===== src/rtl/pkt_dect_mc.sv =====
// pkt_dect_mc: multi-channel packet-envelope detector with input sync, entry filter and hang time.
// Define PKT_TIMEOUT_EN to force a packet exit (LOCK state) once its length reaches MAX_LEN.
module pkt_dect_mc #(
  parameter int N_CH        = 4,
  parameter int SYNC_STAGES = 2,
  parameter int ENTRY_CNT   = 4,
  parameter int CNT_W       = 16,
  parameter int LEN_W       = 16,
  parameter int MAX_LEN     = 4096
) (
  input  logic                  clk,
  input  logic                  rst,
  input  logic [N_CH-1:0]       dect_in,
  input  logic [CNT_W-1:0]      hold_cyc,
  output logic [N_CH-1:0]       dect_out,
  output logic                  any_dect,
  output logic [N_CH-1:0]       pkt_start,
  output logic [N_CH-1:0]       pkt_end,
  output logic [N_CH-1:0]       timeout_out,
  output logic [N_CH*LEN_W-1:0] len_out
);
`ifdef PKT_TIMEOUT_EN
  typedef enum logic [2:0] {IDLE, ARM, PKT, HANG, LOCK} state_t;
`else
  typedef enum logic [1:0] {IDLE, ARM, PKT, HANG} state_t;
`endif
  localparam logic [CNT_W-1:0] ENTRY_M1 = CNT_W'(ENTRY_CNT - 1);
  localparam logic [LEN_W-1:0] LEN_SAT = '1;
  logic [CNT_W-1:0] hold_m1;
  if (SYNC_STAGES < 2 || ENTRY_CNT < 1 || MAX_LEN < 1) begin : g_bad_cfg
    $error("pkt_dect_mc: invalid parameter set");
  end
  // a hold time of 0 behaves as 1
  assign hold_m1 = (hold_cyc == '0) ? '0 : hold_cyc - CNT_W'(1);
  assign any_dect = |dect_out;
`ifndef PKT_TIMEOUT_EN
  assign timeout_out = '0;
`endif
  for (genvar g = 0; g < N_CH; g++) begin : g_ch
    state_t st;
    logic [SYNC_STAGES-1:0] sync;
    logic [CNT_W-1:0] cnt;
    logic [LEN_W-1:0] len;
    logic [LEN_W-1:0] last;
    logic s;
    logic start;
    logic fin;
    assign s = sync[SYNC_STAGES-1];
    assign dect_out[g] = (st == PKT) || (st == HANG);
    assign pkt_start[g] = start;
    assign pkt_end[g] = fin;
    assign len_out[g*LEN_W +: LEN_W] = last;
`ifdef PKT_TIMEOUT_EN
    logic tmo;
    assign timeout_out[g] = tmo;
`endif
    always_ff @(posedge clk or posedge rst)
      if (rst) begin
        sync <= '0;
        st <= IDLE;
        cnt <= '0;
        len <= '0;
        last <= '0;
        start <= 1'b0;
        fin <= 1'b0;
`ifdef PKT_TIMEOUT_EN
        tmo <= 1'b0;
`endif
      end else begin
        sync <= {sync[SYNC_STAGES-2:0], dect_in[g]};
        start <= 1'b0;
        fin <= 1'b0;
`ifdef PKT_TIMEOUT_EN
        tmo <= 1'b0;
`endif
        case (st)
          IDLE: if (s) begin
            len <= LEN_W'(1);
            start <= (ENTRY_CNT == 1);
            st <= (ENTRY_CNT == 1) ? PKT : ARM;
            cnt <= CNT_W'(1);
          end
          ARM: if (!s) begin
            st <= IDLE;
            cnt <= '0;
          end else if (cnt >= ENTRY_M1) begin
            st <= PKT;
            start <= 1'b1;
            len <= LEN_W'(1);
          end else cnt <= cnt + CNT_W'(1);
          PKT, HANG: begin
            len <= (len == LEN_SAT) ? len : len + LEN_W'(1);
`ifdef PKT_TIMEOUT_EN
            if (len == LEN_W'(MAX_LEN)) begin
              st <= LOCK;
              fin <= 1'b1;
              tmo <= 1'b1;
              last <= len;
            end else
`endif
            if (s) st <= PKT;
            else if (st == PKT) begin
              st <= HANG;
              cnt <= '0;
            end else if (cnt < hold_m1) cnt <= cnt + CNT_W'(1);
            else begin
              st <= IDLE;
              fin <= 1'b1;
              last <= len;
            end
          end
`ifdef PKT_TIMEOUT_EN
          LOCK: if (!s) st <= IDLE;
`endif
          default: st <= IDLE;
        endcase
      end
  end
endmodule


===== config.mk =====
export PLATFORM = asap7
export DESIGN_NAME = pkt_dect_mc
export DESIGN_NICKNAME = d
export VERILOG_FILES = /design/src/rtl/pkt_dect_mc.sv
export SDC_FILE = /design/constraint.sdc
export NUM_CORES = 1
export LEC_CHECK = 0
export ABC_AREA = 1
export BUFFER_PORTS_ARGS = -buffer_cell BUFx2_ASAP7_75t_R
export CAP_MARGIN = 20
export CELL_PAD_IN_SITES_DETAIL_PLACEMENT = 0
export CELL_PAD_IN_SITES_GLOBAL_PLACEMENT = 2
export CORE_MARGIN = 2
export CORE_UTILIZATION = 40
export CORNER = TC
export DETAILED_ROUTE_END_ITERATION = 8
export GPL_TIMING_DRIVEN = 0
export PLACE_DENSITY = 0.79
export SYNTH_ARGS = -nofsm -noshare
export SYNTH_HDL_FRONTEND = slang
export SYNTH_SLANG_ARGS = --single-unit

===== constraint.sdc =====
# times in ps, capacitances in fF
create_clock -name clk -period 1410 [get_ports clk]
set_input_delay 282 -clock clk [delete_from_list [all_inputs] [get_ports clk]]
set_output_delay 282 -clock clk [all_outputs]
set_load 0.5 [all_outputs]

===== asap7_excerpts/config.mk =====
# Excerpt of asap7/config.mk
# A value set with ?= is a default, which the design's own settings replace.
export DONT_USE_CELLS          = *x1p*_ASAP7* *xp*_ASAP7*
export DONT_USE_CELLS          += SDF* ICG*
export IO_PLACER_H             ?= M4
export IO_PLACER_V             ?= M5
export MIN_ROUTING_LAYER       ?= M2
export MIN_CLK_ROUTING_LAYER   ?= M4
export MAX_ROUTING_LAYER       ?= M7

===== asap7_excerpts/tech.lef =====
# Excerpt of asap7/lef/asap7_tech_1x_201209.lef
LAYER M2
  TYPE ROUTING ;
  DIRECTION HORIZONTAL ;
  WIDTH 0.018 ;
  PITCH 0.045 0.036 ;
END M2
LAYER M3
  TYPE ROUTING ;
  DIRECTION VERTICAL ;
  PITCH 0.036 ;
  WIDTH 0.018 ;
END M3
LAYER M4
  TYPE ROUTING ;
  DIRECTION HORIZONTAL ;
  PITCH 0.048 ;
  WIDTH 0.024 ;
END M4
LAYER M5
  TYPE ROUTING ;
  DIRECTION VERTICAL ;
  PITCH 0.048 ;
  WIDTH 0.024 ;
END M5
LAYER M6
  TYPE ROUTING ;
  DIRECTION HORIZONTAL ;
  PITCH 0.064 ;
  WIDTH 0.032 ;
END M6
LAYER M7
  TYPE ROUTING ;
  DIRECTION VERTICAL ;
  PITCH 0.064 ;
  WIDTH 0.032 ;
  TYPE ROUTING ;
  DIRECTION VERTICAL ;
END M7
# Excerpt of asap7/lef/asap7sc7p5t_28_R_1x_220121a.lef
SITE asap7sc7p5t
  CLASS CORE ;
  SIZE 0.054 BY 0.270 ;
END asap7sc7p5t

===== asap7_excerpts/setRC.tcl =====
# Excerpt of asap7/setRC.tcl
# kohm/um and fF/um, for estimates until the routed wires are extracted.
set_layer_rc -layer M2 -resistance 4.62311E-02 -capacitance 1.84542E-01
set_layer_rc -layer M3 -resistance 3.63251E-02 -capacitance 1.53955E-01
set_layer_rc -layer M4 -resistance 2.03083E-02 -capacitance 1.89434E-01
set_layer_rc -layer M5 -resistance 1.93005E-02 -capacitance 1.71593E-01
set_layer_rc -layer M6 -resistance 1.18619E-02 -capacitance 1.76146E-01
set_layer_rc -layer M7 -resistance 1.25311E-02 -capacitance 1.47030E-01
set_wire_rc -signal -resistance 3.23151E-02 -capacitance 1.73323E-01
set_wire_rc -clock -resistance 5.13971E-02 -capacitance 1.44549E-01

===== asap7_excerpts/cells.lib =====
/* Parts of the Liberty data used for synthesis and timing (excerpt, values as in the source).
   Cells: for some kinds of gate, the type with the most instances after synthesis of the first run.
   Some cells of the worst setup path after layout of the first run are included. Delay tables are
   given for some arcs of that path, cut to the rows and columns near its slews and loads. Where
   several tables fit an arc's edges, the slowest sets its delay; tables that set no delay on this
   path are left out. Further tables are examples, with their first few index points only. All files
   have the units and conditions of the first. Everything else is left out. */
/* asap7/lib/NLDM/asap7sc7p5t_AO_RVT_TT_nldm_211120.lib.gz */
library (asap7sc7p5t_AO_RVT_TT_nldm_211120) {
  delay_model : table_lookup;
  capacitive_load_unit (1,ff);
  leakage_power_unit : "1pW";
  time_unit : "1ps";
  voltage_unit : "1V";
  input_threshold_pct_fall : 50;
  input_threshold_pct_rise : 50;
  nom_temperature : 25;
  nom_voltage : 0.7;
  output_threshold_pct_fall : 50;
  output_threshold_pct_rise : 50;
  slew_lower_threshold_pct_fall : 10;
  slew_lower_threshold_pct_rise : 10;
  slew_upper_threshold_pct_fall : 90;
  slew_upper_threshold_pct_rise : 90;
  operating_conditions (PVT_0P7V_25C) {
    process : 1;
    temperature : 25;
    voltage : 0.7;
  }
  lu_table_template (delay_template_7x7_x1) {
    variable_1 : input_net_transition;
    variable_2 : total_output_net_capacitance;
  }
  cell (AOI21x1_ASAP7_75t_R) {
    area : 0.11664;
    pin (Y) {
      direction : output;
      function : "(!A1 * !B) + (!A2 * !B)";
      timing () {
        related_pin : "A2";
        timing_sense : negative_unate;
        timing_type : combinational;
        cell_fall (delay_template_7x7_x1) {
          index_1 ("20, 40");
          index_2 ("0.36, 0.72, 1.44, 2.88");
          values ( \
            "9.68339, 10.9649, 13.3614, 17.7008", \
            "12.2613, 13.8808, 16.7794, 21.8327" \
          );
        }
      }
    }
    pin (A1) {
      direction : input;
      capacitance : 1.11252;
      rise_capacitance : 1.09883;
      fall_capacitance : 1.11252;
    }
    pin (A2) {
      direction : input;
      capacitance : 0.963289;
      rise_capacitance : 0.963289;
      fall_capacitance : 0.962465;
    }
    pin (B) {
      direction : input;
      capacitance : 1.13437;
      rise_capacitance : 1.13437;
      fall_capacitance : 1.1324;
    }
  }
}
/* asap7/lib/NLDM/asap7sc7p5t_INVBUF_RVT_TT_nldm_220122.lib.gz */
library (asap7sc7p5t_INVBUF_RVT_TT_nldm_211120) {
  lu_table_template (delay_template_7x7_x1) {
    variable_1 : input_net_transition;
    variable_2 : total_output_net_capacitance;
  }
  cell (BUFx6f_ASAP7_75t_R) {
    area : 0.1458;
    pin (Y) {
      direction : output;
      function : "A";
      timing () {
        related_pin : "A";
        timing_sense : positive_unate;
        timing_type : combinational;
        cell_rise (delay_template_7x7_x1) {
          index_1 ("40, 80, 160");
          index_2 ("5.76, 11.52, 23.04");
          values ( \
            "27.1907, 31.4782, 39.4574", \
            "34.1041, 38.4662, 46.4557", \
            "43.3018, 47.886, 55.9021" \
          );
        }
      }
    }
    pin (A) {
      direction : input;
      capacitance : 1.20287;
      rise_capacitance : 1.20169;
      fall_capacitance : 1.20287;
    }
  }
  cell (INVx1_ASAP7_75t_R) {
    area : 0.04374;
    leakage_power () {
      value : 51.1588;
    }
    pin (Y) {
      direction : output;
      function : "!A";
    }
    pin (A) {
      direction : input;
      capacitance : 0.619928;
      rise_capacitance : 0.619928;
      fall_capacitance : 0.619647;
    }
  }
}
/* asap7/lib/NLDM/asap7sc7p5t_OA_RVT_TT_nldm_211120.lib.gz */
library (asap7sc7p5t_OA_RVT_TT_nldm_211120) {
  lu_table_template (delay_template_7x7_x1) {
    variable_1 : input_net_transition;
    variable_2 : total_output_net_capacitance;
  }
  cell (OAI21x1_ASAP7_75t_R) {
    area : 0.11664;
    pin (Y) {
      direction : output;
      function : "(!A1 * !A2) + (!B)";
      timing () {
        related_pin : "B";
        timing_sense : negative_unate;
        timing_type : combinational;
        when : "(!A1 * A2)";
        cell_fall (delay_template_7x7_x1) {
          index_1 ("20, 40, 80");
          index_2 ("2.88, 5.76, 11.52");
          values ( \
            "19.373, 27.5656, 44.0847", \
            "25.0625, 34.3845, 50.7779", \
            "32.9824, 45.1841, 64.108" \
          );
        }
      }
    }
    pin (A1) {
      direction : input;
      capacitance : 1.1124;
      rise_capacitance : 1.1124;
      fall_capacitance : 1.09705;
    }
    pin (A2) {
      direction : input;
      capacitance : 0.952497;
      rise_capacitance : 0.952497;
      fall_capacitance : 0.952422;
    }
    pin (B) {
      direction : input;
      capacitance : 1.25069;
      rise_capacitance : 1.24855;
      fall_capacitance : 1.25069;
    }
  }
}
/* asap7/lib/NLDM/asap7sc7p5t_SEQ_RVT_TT_nldm_220123.lib */
library (asap7sc7p5t_SEQ_RVT_TT_nldm_220123) {
  power_lut_template (passive_power_template_7x1) {
    variable_1 : input_transition_time;
  }
  cell (DFFASRHQNx1_ASAP7_75t_R) {
    area : 0.37908;
    leakage_power () {
      value : 288.555;
    }
    pin (QN) {
      direction : output;
      function : "IQN";
    }
    pin (CLK) {
      direction : input;
      capacitance : 0.462899;
      rise_capacitance : 0.462899;
      fall_capacitance : 0.461096;
      internal_power () {
        when : "(!D * !RESETN * !SETN * !QN)";
        rise_power (passive_power_template_7x1) {
          index_1 ("5, 10, 20");
          values ( \
            "0.267014, 0.264108, 0.259228" \
          );
        }
      }
    }
    pin (D) {
      direction : input;
      capacitance : 0.561679;
      rise_capacitance : 0.561679;
      fall_capacitance : 0.558755;
    }
    pin (RESETN) {
      direction : input;
      capacitance : 0.73979;
      rise_capacitance : 0.73979;
      fall_capacitance : 0.737324;
    }
    pin (SETN) {
      direction : input;
      capacitance : 1.07945;
      rise_capacitance : 1.07724;
      fall_capacitance : 1.07945;
    }
    ff (IQN,IQNN) {
      clear : "!SETN";
      clocked_on : "CLK";
      next_state : "!D";
      preset : "!RESETN";
    }
  }
}
/* asap7/lib/NLDM/asap7sc7p5t_SIMPLE_RVT_TT_nldm_211120.lib.gz */
library (asap7sc7p5t_SIMPLE_RVT_TT_nldm_211120) {
  lu_table_template (delay_template_7x7_x1) {
    variable_1 : input_net_transition;
    variable_2 : total_output_net_capacitance;
  }
  power_lut_template (power_template_7x7_x1) {
    variable_1 : input_transition_time;
    variable_2 : total_output_net_capacitance;
  }
  cell (NAND2x1_ASAP7_75t_R) {
    area : 0.08748;
    leakage_power () {
      value : 91.2355;
    }
    pin (Y) {
      direction : output;
      function : "(!A) + (!B)";
      timing () {
        related_pin : "A";
        timing_sense : negative_unate;
        timing_type : combinational;
        cell_rise (delay_template_7x7_x1) {
          index_1 ("10, 20, 40, 80");
          index_2 ("2.88, 5.76, 11.52");
          values ( \
            "20.9162, 32.3863, 55.2153", \
            "24.5881, 36.0576, 58.8838", \
            "32.1452, 43.7216, 66.2966", \
            "43.9521, 58.3469, 81.6269" \
          );
        }
      }
      internal_power () {
        related_pin : "B";
        rise_power (power_template_7x7_x1) {
          index_1 ("5, 10");
          index_2 ("0.72, 1.44, 2.88");
          values ( \
            "0.193895, 0.201608, 0.207855", \
            "0.186267, 0.19231, 0.1993" \
          );
        }
      }
    }
    pin (A) {
      direction : input;
      capacitance : 0.990183;
      rise_capacitance : 0.990183;
      fall_capacitance : 0.953971;
    }
    pin (B) {
      direction : input;
      capacitance : 0.990331;
      rise_capacitance : 0.988843;
      fall_capacitance : 0.990331;
    }
  }
  cell (NOR2x1_ASAP7_75t_R) {
    area : 0.08748;
    pin (Y) {
      direction : output;
      function : "(!A * !B)";
      timing () {
        related_pin : "B";
        timing_sense : negative_unate;
        timing_type : combinational;
        cell_fall (delay_template_7x7_x1) {
          index_1 ("5, 10, 20");
          index_2 ("1.44, 2.88");
          values ( \
            "9.9339, 14.7059", \
            "11.5417, 16.4448", \
            "14.8341, 19.867" \
          );
        }
      }
    }
    pin (A) {
      direction : input;
      capacitance : 1.00136;
      rise_capacitance : 0.963743;
      fall_capacitance : 1.00136;
    }
    pin (B) {
      direction : input;
      capacitance : 1.01718;
      rise_capacitance : 1.01718;
      fall_capacitance : 1.01471;
    }
  }
  cell (XOR2x2_ASAP7_75t_R) {
    area : 0.16038;
    pin (Y) {
      direction : output;
      function : "(A * !B) + (!A * B)";
      timing () {
        related_pin : "A";
        timing_sense : positive_unate;
        timing_type : combinational;
        when : "!B";
        cell_fall (delay_template_7x7_x1) {
          index_1 ("80, 160");
          index_2 ("1.44, 2.88");
          values ( \
            "47.2866, 51.0769", \
            "60.94, 65.0795" \
          );
        }
      }
    }
    pin (A) {
      direction : input;
      capacitance : 0.920837;
      rise_capacitance : 0.839147;
      fall_capacitance : 0.920837;
    }
    pin (B) {
      direction : input;
      capacitance : 0.972031;
      rise_capacitance : 0.972031;
      fall_capacitance : 0.964337;
    }
  }
}

* After elaboration in Yosys (flattened, before gate mapping) *
Cells that the tools add are included.

cells by class
  add/subtract/negate cells = 9
  $lt $le $gt $ge = 8
  equality and inequality tests = 52
  multiplexer cells = 101
  bitwise operators = 12
  reductions and logical operators = 30

operator list
  operator                                                                              number
  16-bit 2-to-1 mux                                                                     37
  16-bit case mux with 3 select lines                                                   8
  16-bit by 1-bit adder with 16-bit output, second input constant                       8
  16-bit == test, second input constant                                                 4
  16-bit by 2-bit greater-or-equal comparator with 1-bit output, second input constant  4
  16-bit less-than comparator                                                           4
  2-bit 2-to-1 mux                                                                      24
  4-bit AND reduction                                                                   12
  2-bit != test, second input constant                                                  20
  3-bit != test, second input constant                                                  12
  1-bit 2-to-1 mux                                                                      28
  2-bit case mux with 3 select lines                                                    4
  2-bit == test, second input constant                                                  8
  16-bit logical NOT                                                                    1
  4-bit != test, second input constant                                                  4
  16-bit by 1-bit subtractor with 16-bit output, second input constant                  1
  1-bit NOT                                                                             12
  3-bit AND reduction                                                                   4
  2-bit by 1-bit == test with 1-bit output, second input constant                       4
  2-bit logical NOT                                                                     4
  2-bit OR reduction                                                                    4
  1-bit logical OR                                                                      4
  4-bit OR reduction                                                                    1

word-level totals
  flip-flop bits (word level) = 216
  input port bits = 22
  output and inout port bits = 81
  logic and storage cells = 240

* Longest topological paths before layout *
Gate-level depths: netlist of the first run.

  depth in word-level cells = 7
  gate-level depth with buffers = 19
  depth with buffers taken out = 17

* Worst setup path after synthesis of the first run *
OpenSTA, ideal clock, no wires.

  path kind = input to register
  start = input hold_cyc[14]
  end = register g_ch[1].cnt[0]
  setup time = 23.0 ps
  data arrival time = 689.8 ps
  required time = 1387.0 ps
  setup slack = 697.2 ps
  stages on the path = 17
  buffers on the path = 3
  cells stage by stage = BUFx2 -> NOR2x1 -> NAND2x1 -> NOR2x1 -> NAND2x2 -> BUFx6f -> OAI21x1 -> XOR2x2 -> NOR2x1 -> AOI21x1 -> OAI21x1 -> NAND2x1 -> NAND2x2 -> NAND2x2 -> BUFx3 -> NAND3x1 -> NAND2x1

between the ends
  word-level cells in the longest chain between the ends = 5
  elaborated cells on any way between the ends = 6
  classes of those cells = add/sub (1); order compare (1); eq/ne (1); mux (1); reduce/logical (2)

RTL lines
  item                                                                                        line  text
  start: declaration                                                                          14    input logic [CNT_W-1:0] hold_cyc,
  16-bit by 1-bit subtractor with 16-bit output / 16-bit logical NOT (equally long branches)  34    assign hold_m1 = (hold_cyc == '0) ? '0 : hold_cyc - CNT_W'(1);
  16-bit 2-to-1 mux *                                                                         34
  16-bit less-than comparator *                                                               105   end else if (cnt < hold_m1) cnt <= cnt + CNT_W'(1);
  3-bit != test (no line) *                                                                   n/a
  4-bit AND reduction (no line) *                                                             n/a
  end signal: assignment                                                                      90    end else cnt <= cnt + CNT_W'(1);
  end signal: assignment                                                                      105
  end: declaration                                                                            42    logic [CNT_W-1:0] cnt;

Every way passes the cells marked *; elsewhere a longest branch is shown, timed or not.
A chain may end at the register's enable or synchronous reset.

* Final worst setup path of the first run *
  start = input hold_cyc[4]
  end = register g_ch[1].cnt[6]

The elaborated chain is that of the path after synthesis.

* The excerpt's cells in the synthesized netlist of the first run *
instances and area
  library cell      number  total area (um^2)
  INVx1             299     13.078
  NAND2x1           277     24.232
  DFFASRHQNx1       216     81.881
  NOR2x1            176     15.396
  OAI21x1           143     16.680
  AOI21x1           74      8.631
  XOR2x2            60      9.623
  BUFx6f            5       0.729
  other types (30)  479     49.557
  all cells         1729    219.808

* Worst setup path after layout of the first run, arc by arc *
With extracted wires. A load is pins plus wire; the timer also models wire resistance, so a delay can differ from the table's value at that load.

launch
  path kind = input to register
  arrival at the input port = 282.0 ps

arc by arc
  library cell  timing arc  edge in and out  wire delay to the input (ps)  slew at the input (ps)  fanout  output load (fF)  cell delay (ps)  output arrival (ps)
  BUFx2         A->Y        rise->rise       0.1                           0.2                     3       3.78              20.3             302.4
  NOR2x1        A->Y        rise->fall       0.7                           21.3                    3       3.01              22.1             325.2
  NAND2x1       A->Y        fall->rise       0.2                           27.6                    3       4.82              35.0             360.5
  NOR2x2        B->Y        rise->fall       0.5                           51.8                    6       6.88              30.9             391.9
  NAND2x2       A->Y        fall->rise       0.5                           36.2                    7       8.54              35.8             428.1
  BUFx6f        A->Y        rise->rise       1.0                           49.0                    10      12.75             33.5             462.6
  OAI21x1       B->Y        rise->fall       0.8                           24.7                    8       11.49             43.1             506.5
  XOR2x2        A->Y        fall->fall       6.1                           83.1                    1       1.07              46.8             559.4
  NOR2x1        B->Y        fall->rise       0.1                           12.5                    2       2.54              17.7             577.2
  AOI21x1       A2->Y       rise->fall       0.3                           27.2                    1       1.27              14.0             591.4
  NOR2x1        A->Y        fall->rise       0.1                           16.0                    1       1.08              14.0             605.6
  NOR2x1        B->Y        rise->fall       0.1                           16.9                    1       1.95              15.5             621.2
  NAND2x2       A->Y        fall->rise       0.2                           20.0                    3       4.84              22.3             643.6
  NAND2x2       B->Y        rise->fall       0.9                           29.9                    8       11.95             29.6             674.1
  NAND2x2       B->Y        fall->rise       0.8                           45.0                    7       8.76              37.5             712.4
  BUFx6f        A->Y        rise->rise       1.1                           63.3                    10      12.14             35.5             749.0
  NAND2x1       B->Y        rise->fall       1.3                           24.4                    1       1.06              12.3             762.6
  NAND2x1       B->Y        fall->rise       0.0                           14.4                    1       1.20              13.6             776.2

end of the path
  data arrival time = 776.4 ps
  required time = 1471.1 ps
  setup slack = 694.7 ps

==> results of run 1 <==
## routing by layer
layer	GRT usage, %	wire [um]	vias up
M1	-	-	5891
M2	16.7	1870	8317
M3	15.2	2270	451
M4	1.60	287	83
M5	0.950	76	0
M6	0	0	0
M7	0	0	-
## cell type report
type	instances	area (um^2)	share of cell area, %
buffer	71	5.79	2.32
clock buffer	21	5.38	2.16
clock inverter	5	0.539	0.217
inverter	300	13.2	5.29
multi-input combinational	1140	119	47.8
sequential	216	81.9	32.9
tap	172	5.02	2.01
tie	220	9.62	3.86
timing repair buffer	101	8.70	3.50
## kinds of logic after synthesis
logic type	after synthesis	synth area share, %
fa+ha+maj	12	0.716
buf+inv	371	8.61
compound gates	360	17.9
xor+xnor	61	4.45
flops	216	37.3
other cells	2	0.0398
simple gates	707	31.0
## sequential cells by signal, summed over array words and instances (netlist names)
signal,count
g_ch.fin,4
g_ch.last,64
g_ch.sync,8
g_ch.cnt,64
g_ch.st,8
g_ch.len,64
g_ch.start,4
## path summary, 6_finish.rpt
| path | cells after the start | endpoint | from | slack, ps |
|---|---|---|---|---|
| max | 18 | g_ch[1].cnt[6] | hold_cyc[4] | 695 |
| min reg2reg | 1 | g_ch[2].sync[1] | g_ch[2].sync[0] | 47 |
| min in group asynchronous | 2 | g_ch[0].fin | rst | 207 |
| max reg2reg | 15 | g_ch[0].len[10] | g_ch[0].len[0] | 909 |
| min | 1 | g_ch[2].sync[1] | g_ch[2].sync[0] | 47 |
| max in group asynchronous | 4 | g_ch[3].last[4] | rst | 1046 |
## metrics by stage
stage | total power [mW] | std cells | setup slack [ps]
6_report | 0.544 | 2246 | 695
5_1_grt | 0.568 | 2246 | 678
4_1_cts | 0.550 | 2246 | 699
3_5_place_dp | 0.398 | 2220 | 608
3_3_place_gp | 0.396 | 2216 | 322
2_1_floorplan | 0.366 | 1947 | 535
## layout by cell type (no fill, tap or decap), types with 3 or more instances in the layout
| cell type | Yosys | layout |
|---|---|---|
| BUFx24 | 0 | 3 |
| AOI22x1 | 3 | 3 |
| INVx1 | 299 | 298 |
| TIELOx1 | 1 | 4 |
| BUFx3 | 12 | 12 |
| MAJx2 | 12 | 12 |
| AND3x1 | 66 | 66 |
| OR5x1 | 4 | 4 |
| NOR2x1 | 176 | 176 |
| DFFASRHQNx1 | 216 | 216 |
| NOR3x1 | 7 | 7 |
| OA21x2 | 31 | 31 |
| OAI21x1 | 143 | 143 |
| BUFx16f | 0 | 13 |
| AO22x1 | 3 | 3 |
| XOR2x2 | 60 | 60 |
| AOI21x1 | 74 | 74 |
| AO21x1 | 91 | 91 |
| BUFx2 | 52 | 150 |
| AND4x1 | 9 | 9 |
| AND2x2 | 50 | 50 |
| OR3x1 | 29 | 29 |
| AND5x1 | 4 | 4 |
| AOI211x1 | 5 | 5 |
| BUFx8 | 0 | 6 |
| BUFx6f | 5 | 5 |
| NAND2x2 | 9 | 9 |
| OR4x1 | 8 | 8 |
| OA211x2 | 4 | 4 |
| NAND3x1 | 63 | 63 |
| NAND2x1 | 277 | 277 |
| NOR2x2 | 3 | 3 |
| TIEHIx1 | 1 | 216 |
## power by group through the flow
stage	Clock [mW]	Sequential [mW]	Combinational [mW]
floorplan	0	0.167	0.198
global placement	0	0.170	0.225
detailed placement	0	0.169	0.228
CTS	0.155	0.166	0.229
global route	0.160	0.168	0.240
finish	0.151	0.166	0.227
==> flow_summary.json, run 1 <==
{
  "slew_headroom_pct": 55.2,
  "tns_ps": 0,
  "drive_gt1_share_pct": 18.0,
  "grt_use_total_pct": 7.14,
  "period_needed_ps": 715,
  "synth_area_leaders": "DFFASRHQNx1 37%, NAND2x1 11%, OAI21x1 7.6%",
  "synth_top_area_share_pct": 37.3,
  "intPower_mw": 0.313,
  "p_comb_share_pct": 41.7,
  "hpwl_mm": 3.49,
  "synth_warnings": 1,
  "cts-buffers-inserted": 15,
  "nFillCells": 2927,
  "ctsLongestPathBuffers": 3,
  "synth_top_area_cell": "DFFASRHQNx1",
  "firstDrtPassIters": 3,
  "crit_fanout": 10,
  "ys_seq_area_share_pct": 37.3,
  "insertion_delay_ps": 86,
  "cts.clk_slew.worst_paths_ps": 16,
  "synth_common_cells": "299 x INVx1, 277 x NAND2x1, 216 x DFFASRHQNx1",
  "p_per_area_nw_per_um2": 2190,
  "final_core_util_pct": 45.9,
  "port_buffers": 97,
  "place_area_um2": 243,
  "p_seq_share_pct": 30.5,
  "syn2layout_area_growth_pct": 13.3,
  "crit_arrival_ps": 776,
  "die_h_um": 27.4,
  "synthArstFlopShare_pct": 100,
  "peakVddDrop_uv": 958,
  "finalHoldViolCount": 0,
  "leakage_nw": 194,
  "cts_tree": "done",
  "hold_buffers": 0,
  "post-route-drc-count": 0,
  "max_freq_mhz": 1400,
  "finalCritPeriodShare_pct": 50.7,
  "p_sw_mw": 0.231,
  "cp_top_family": "simple AND/OR/NAND/NOR gates",
  "status": "finished, final reports clean",
  "crit_slowest_cell": "XOR2x2",
  "synth_seq_cells": 216,
  "netlist_area_um2": 220,
  "cts_resized": 0,
  "syn_inst": 1729,
  "worstMarginPinSlew_ps": 144,
  "fin_worst_skew_ps": 7.69,
  "fp.dieW_um": 27.4,
  "slowest_delay_ps": 47,
  "hold_class": "register to register",
  "clkPwrFrac_pct": 27.8,
  "core-area_um2": 543,
  "viasPerCell": 6.56,
  "ys.flop_type": "DFFASRHQNx1",
  "gp_congestion": 0.552,
  "vias": 14700,
  "grt_max_degree": 55,
  "rows": 86,
  "cap_viol_max_count": 0,
  "yosysMostFrequentCell": "INVx1",
  "cts_setup_buffers": 0,
  "switching_share_pct": 42.5,
  "fin_area_um2": 249,
  "drv_slew": 0,
  "start_util_pct": 40.5,
  "crit_chain": "BUFx2, NOR2x1, NAND2x1, NOR2x2, NAND2x2, BUFx6f, OAI21x1, XOR2x2, NOR2x1, AOI21x1, NOR2x1, NOR2x1, NAND2x2, NAND2x2, NAND2x2, BUFx6f, NAND2x1, NAND2x1",
  "grt-ovfl-total": 0,
  "cp_num_buf_inv": 3,
  "pin_count": 103,
  "cp.required_ps": 1471,
  "path_class": "primary input to register",
  "drtIter0Drc": 277,
  "wl_per_cell_um": 2.01,
  "dieArea_um2": 753,
  "holdWs_ps": 46.8,
  "endpoint_kind": "register",
  "fin_nets": 2087,
  "drt-total-wl_mm": 4.50,
  "rsz0062_at_grt": "false",
  "setup_violations": 0,
  "diodes": 0,
  "syn_area_per_cell_um2": 0.127,
  "cts_root_buffer": "BUFx8",
  "clock-sinks": 216,
  "drtAntennaViolNets": 0,
  "grt_pass1_vias": 13800,
  "grt_pass1_wl_mm": 7.18,
  "ys_types": 38,
  "clock_tree.htree_level_count": 1,
  "cp-start-kind": "primary input"
}
Note: power is estimated with default switching activity, not from simulation.
==> inputs of run 2 (changes only) <==
==> constraint.sdc (replaced) <==
# times in ps, capacitances in fF
create_clock -name clk -period 712 [get_ports clk]
set_input_delay 142.4 -clock clk [delete_from_list [all_inputs] [get_ports clk]]
set_output_delay 142.4 -clock clk [all_outputs]
set_load 0.5 [all_outputs]
==> flow_summary.json, run 2 (synthesis gave the netlist of run 1 again) <==
{
  "drtAntennaViolNets": 0,
  "rsz0062_at_grt": "false",
  "hpwl_mm": 3.48,
  "place_area_um2": 243,
  "rr_worst_depth": 15,
  "cap_viol_max_count": 0,
  "p_seq_share_pct": 30.7,
  "tns_ps": 0,
  "grt_max_degree": 77,
  "crit_start": "hold_cyc[12]",
  "slew_headroom_pct": 53.2,
  "multi_input_area_um2": 119,
  "period_needed_ps": 577,
  "cp-start-kind": "primary input",
  "fin_ws_ps": 135,
  "hold_depth": 1,
  "fin_worst_skew_ps": 8.30,
  "rrSetupSlack_ps": 212,
  "p_comb_share_pct": 42.0,
  "setup_violations": 0,
  "cts_setup_buffers": 0,
  "timing.rr.end": "g_ch[0].len[12]",
  "ctsLongestPathBuffers": 3,
  "hold_buffers": 0,
  "path_class": "primary input to register",
  "post-route-drc-count": 0,
  "grt_pass1_wl_mm": 7.23,
  "dieArea_um2": 753,
  "finalHoldViolCount": 0,
  "gp_congestion": 0.559,
  "fin_area_um2": 249,
  "vias": 14800,
  "cts.clk_slew.worst_paths_ps": 17,
  "max_freq_mhz": 1730,
  "clock_tree.htree_level_count": 1,
  "hold_start": "g_ch[3].sync[0]",
  "grt-ovfl-total": 0,
  "core-area_um2": 543,
  "wl_per_cell_um": 2.02,
  "switching_share_pct": 43.4,
  "hold_end": "g_ch[3].sync[1]",
  "fin_nets": 2086,
  "cts_root_buffer": "BUFx8",
  "status": "finished, final reports clean",
  "insertion_delay_ps": 86,
  "leakage_nw": 193,
  "post-place-ws_ps": 49.5,
  "p_sw_mw": 0.465,
  "finalPower_mw": 1.07,
  "holdWs_ps": 46.6,
  "placed_cells": 2219,
  "start_util_pct": 40.5,
  "stdcell_count": 2245,
  "p_per_area_nw_per_um2": 4310,
  "drtIter0Drc": 192,
  "mostFrequentLayoutCells": "298 x INVx1, 277 x NAND2x1, 216 x DFFASRHQNx1, 216 x TIEHIx1, 176 x NOR2x1",
  "diodes": 0,
  "crit_arrival_ps": 638,
  "endpoint_kind": "register",
  "register_area_um2": 81.9,
  "hold_class": "register to register",
  "grt_pass1_vias": 13600,
  "drt-total-wl_mm": 4.54,
  "crit_fanout": 10,
  "cts_resized": 0,
  "viasPerCell": 6.59,
  "cp.required_ps": 773,
  "rows": 86,
  "finalCritPeriodShare_pct": 81.0,
  "intPower_mw": 0.607,
  "regToRegStartpoint": "g_ch[0].len[0]",
  "worstMarginPinSlew_ps": 150,
  "final_common_cell": "INVx1",
  "port_buffers": 97,
  "syn2layout_area_growth_pct": 13.2,
  "final_core_util_pct": 45.8,
  "peakVddDrop_uv": 2090,
  "firstDrtPassIters": 4,
  "drive_gt1_share_pct": 18.0,
  "fp.dieW_um": 27.4,
  "drv_slew": 0,
  "pin_count": 103,
  "cts-buffers-inserted": 15,
  "die_h_um": 27.4,
  "clock-sinks": 216,
  "grt_use_total_pct": 7.17,
  "top_regs": "g_ch.cnt x64, g_ch.last x64, g_ch.len x64",
  "clkPwrFrac_pct": 27.3,
  "cts_tree": "done",
  "nFillCells": 2951
}
==> run 2: worst max path at each step <==
stage | to | slack (ps)
4_1_cts | g_ch[1].cnt[6] | 141
2_1_floorplan | g_ch[1].cnt[0] | 139
3_3_place_gp | g_ch[1].cnt[6] | 50
6_report | g_ch[1].cnt[6] | 135
3_5_place_dp | g_ch[1].cnt[6] | 49
5_1_grt | g_ch[1].cnt[6] | 119
==> run 2: metal layers <==
| metal | part of all wire (%) | track usage, % | vias up | wire length, um |
|---|---|---|---|---|
| M7 | 0 | 0 | - | 0 |
| M4 | 5.4 | 1.41 | 86 | 243 |
| M5 | 1.7 | 0.956 | 0 | 76 |
| M6 | 0 | 0 | 0 | 0 |
| M2 | 43 | 17.1 | 8393 | 1940 |
| M3 | 50 | 15.2 | 416 | 2280 |
| M1 | - | - | 5889 | - |
==> run 2: cell type report <==
| class | instances | area share [%] |
|---|---|---|
| Buffer | 71 | 2.33 |
| Clock buffer | 17 | 1.92 |
| Clock inverter | 9 | 0.516 |
| Inverter | 300 | 5.31 |
| Multi-Input combinational cell | 1140 | 47.8 |
| Sequential cell | 216 | 32.9 |
| Tap cell | 172 | 2.02 |
| Tie cell | 220 | 3.87 |
| Timing Repair Buffer | 100 | 3.37 |
==> run 2: power groups by stage <==
stage / Combinational, mW / Sequential (mW) / Clock (mW)
2_1_floorplan: 0.393 / 0.331 / 0
3_3_place_gp: 0.447 / 0.336 / 0
3_5_place_dp: 0.452 / 0.335 / 0
4_1_cts: 0.453 / 0.330 / 0.300
5_1_grt: 0.476 / 0.331 / 0.311
6_report: 0.450 / 0.329 / 0.293
==> run 2: critical path: stages <==
cell and delay (ps):
BUFx2 24, NOR2x1 26, NAND2x1 27, NOR2x1 32, NAND2x2 36, BUFx6f 34, OAI21x1 44, XOR2x2 47
NOR2x1 18, AOI21x1 14, NOR2x1 14, NOR2x1 15, NAND2x2 23, NAND2x2 29, NAND2x2 38, BUFx6f 35
NAND2x1 12, NAND2x1 13
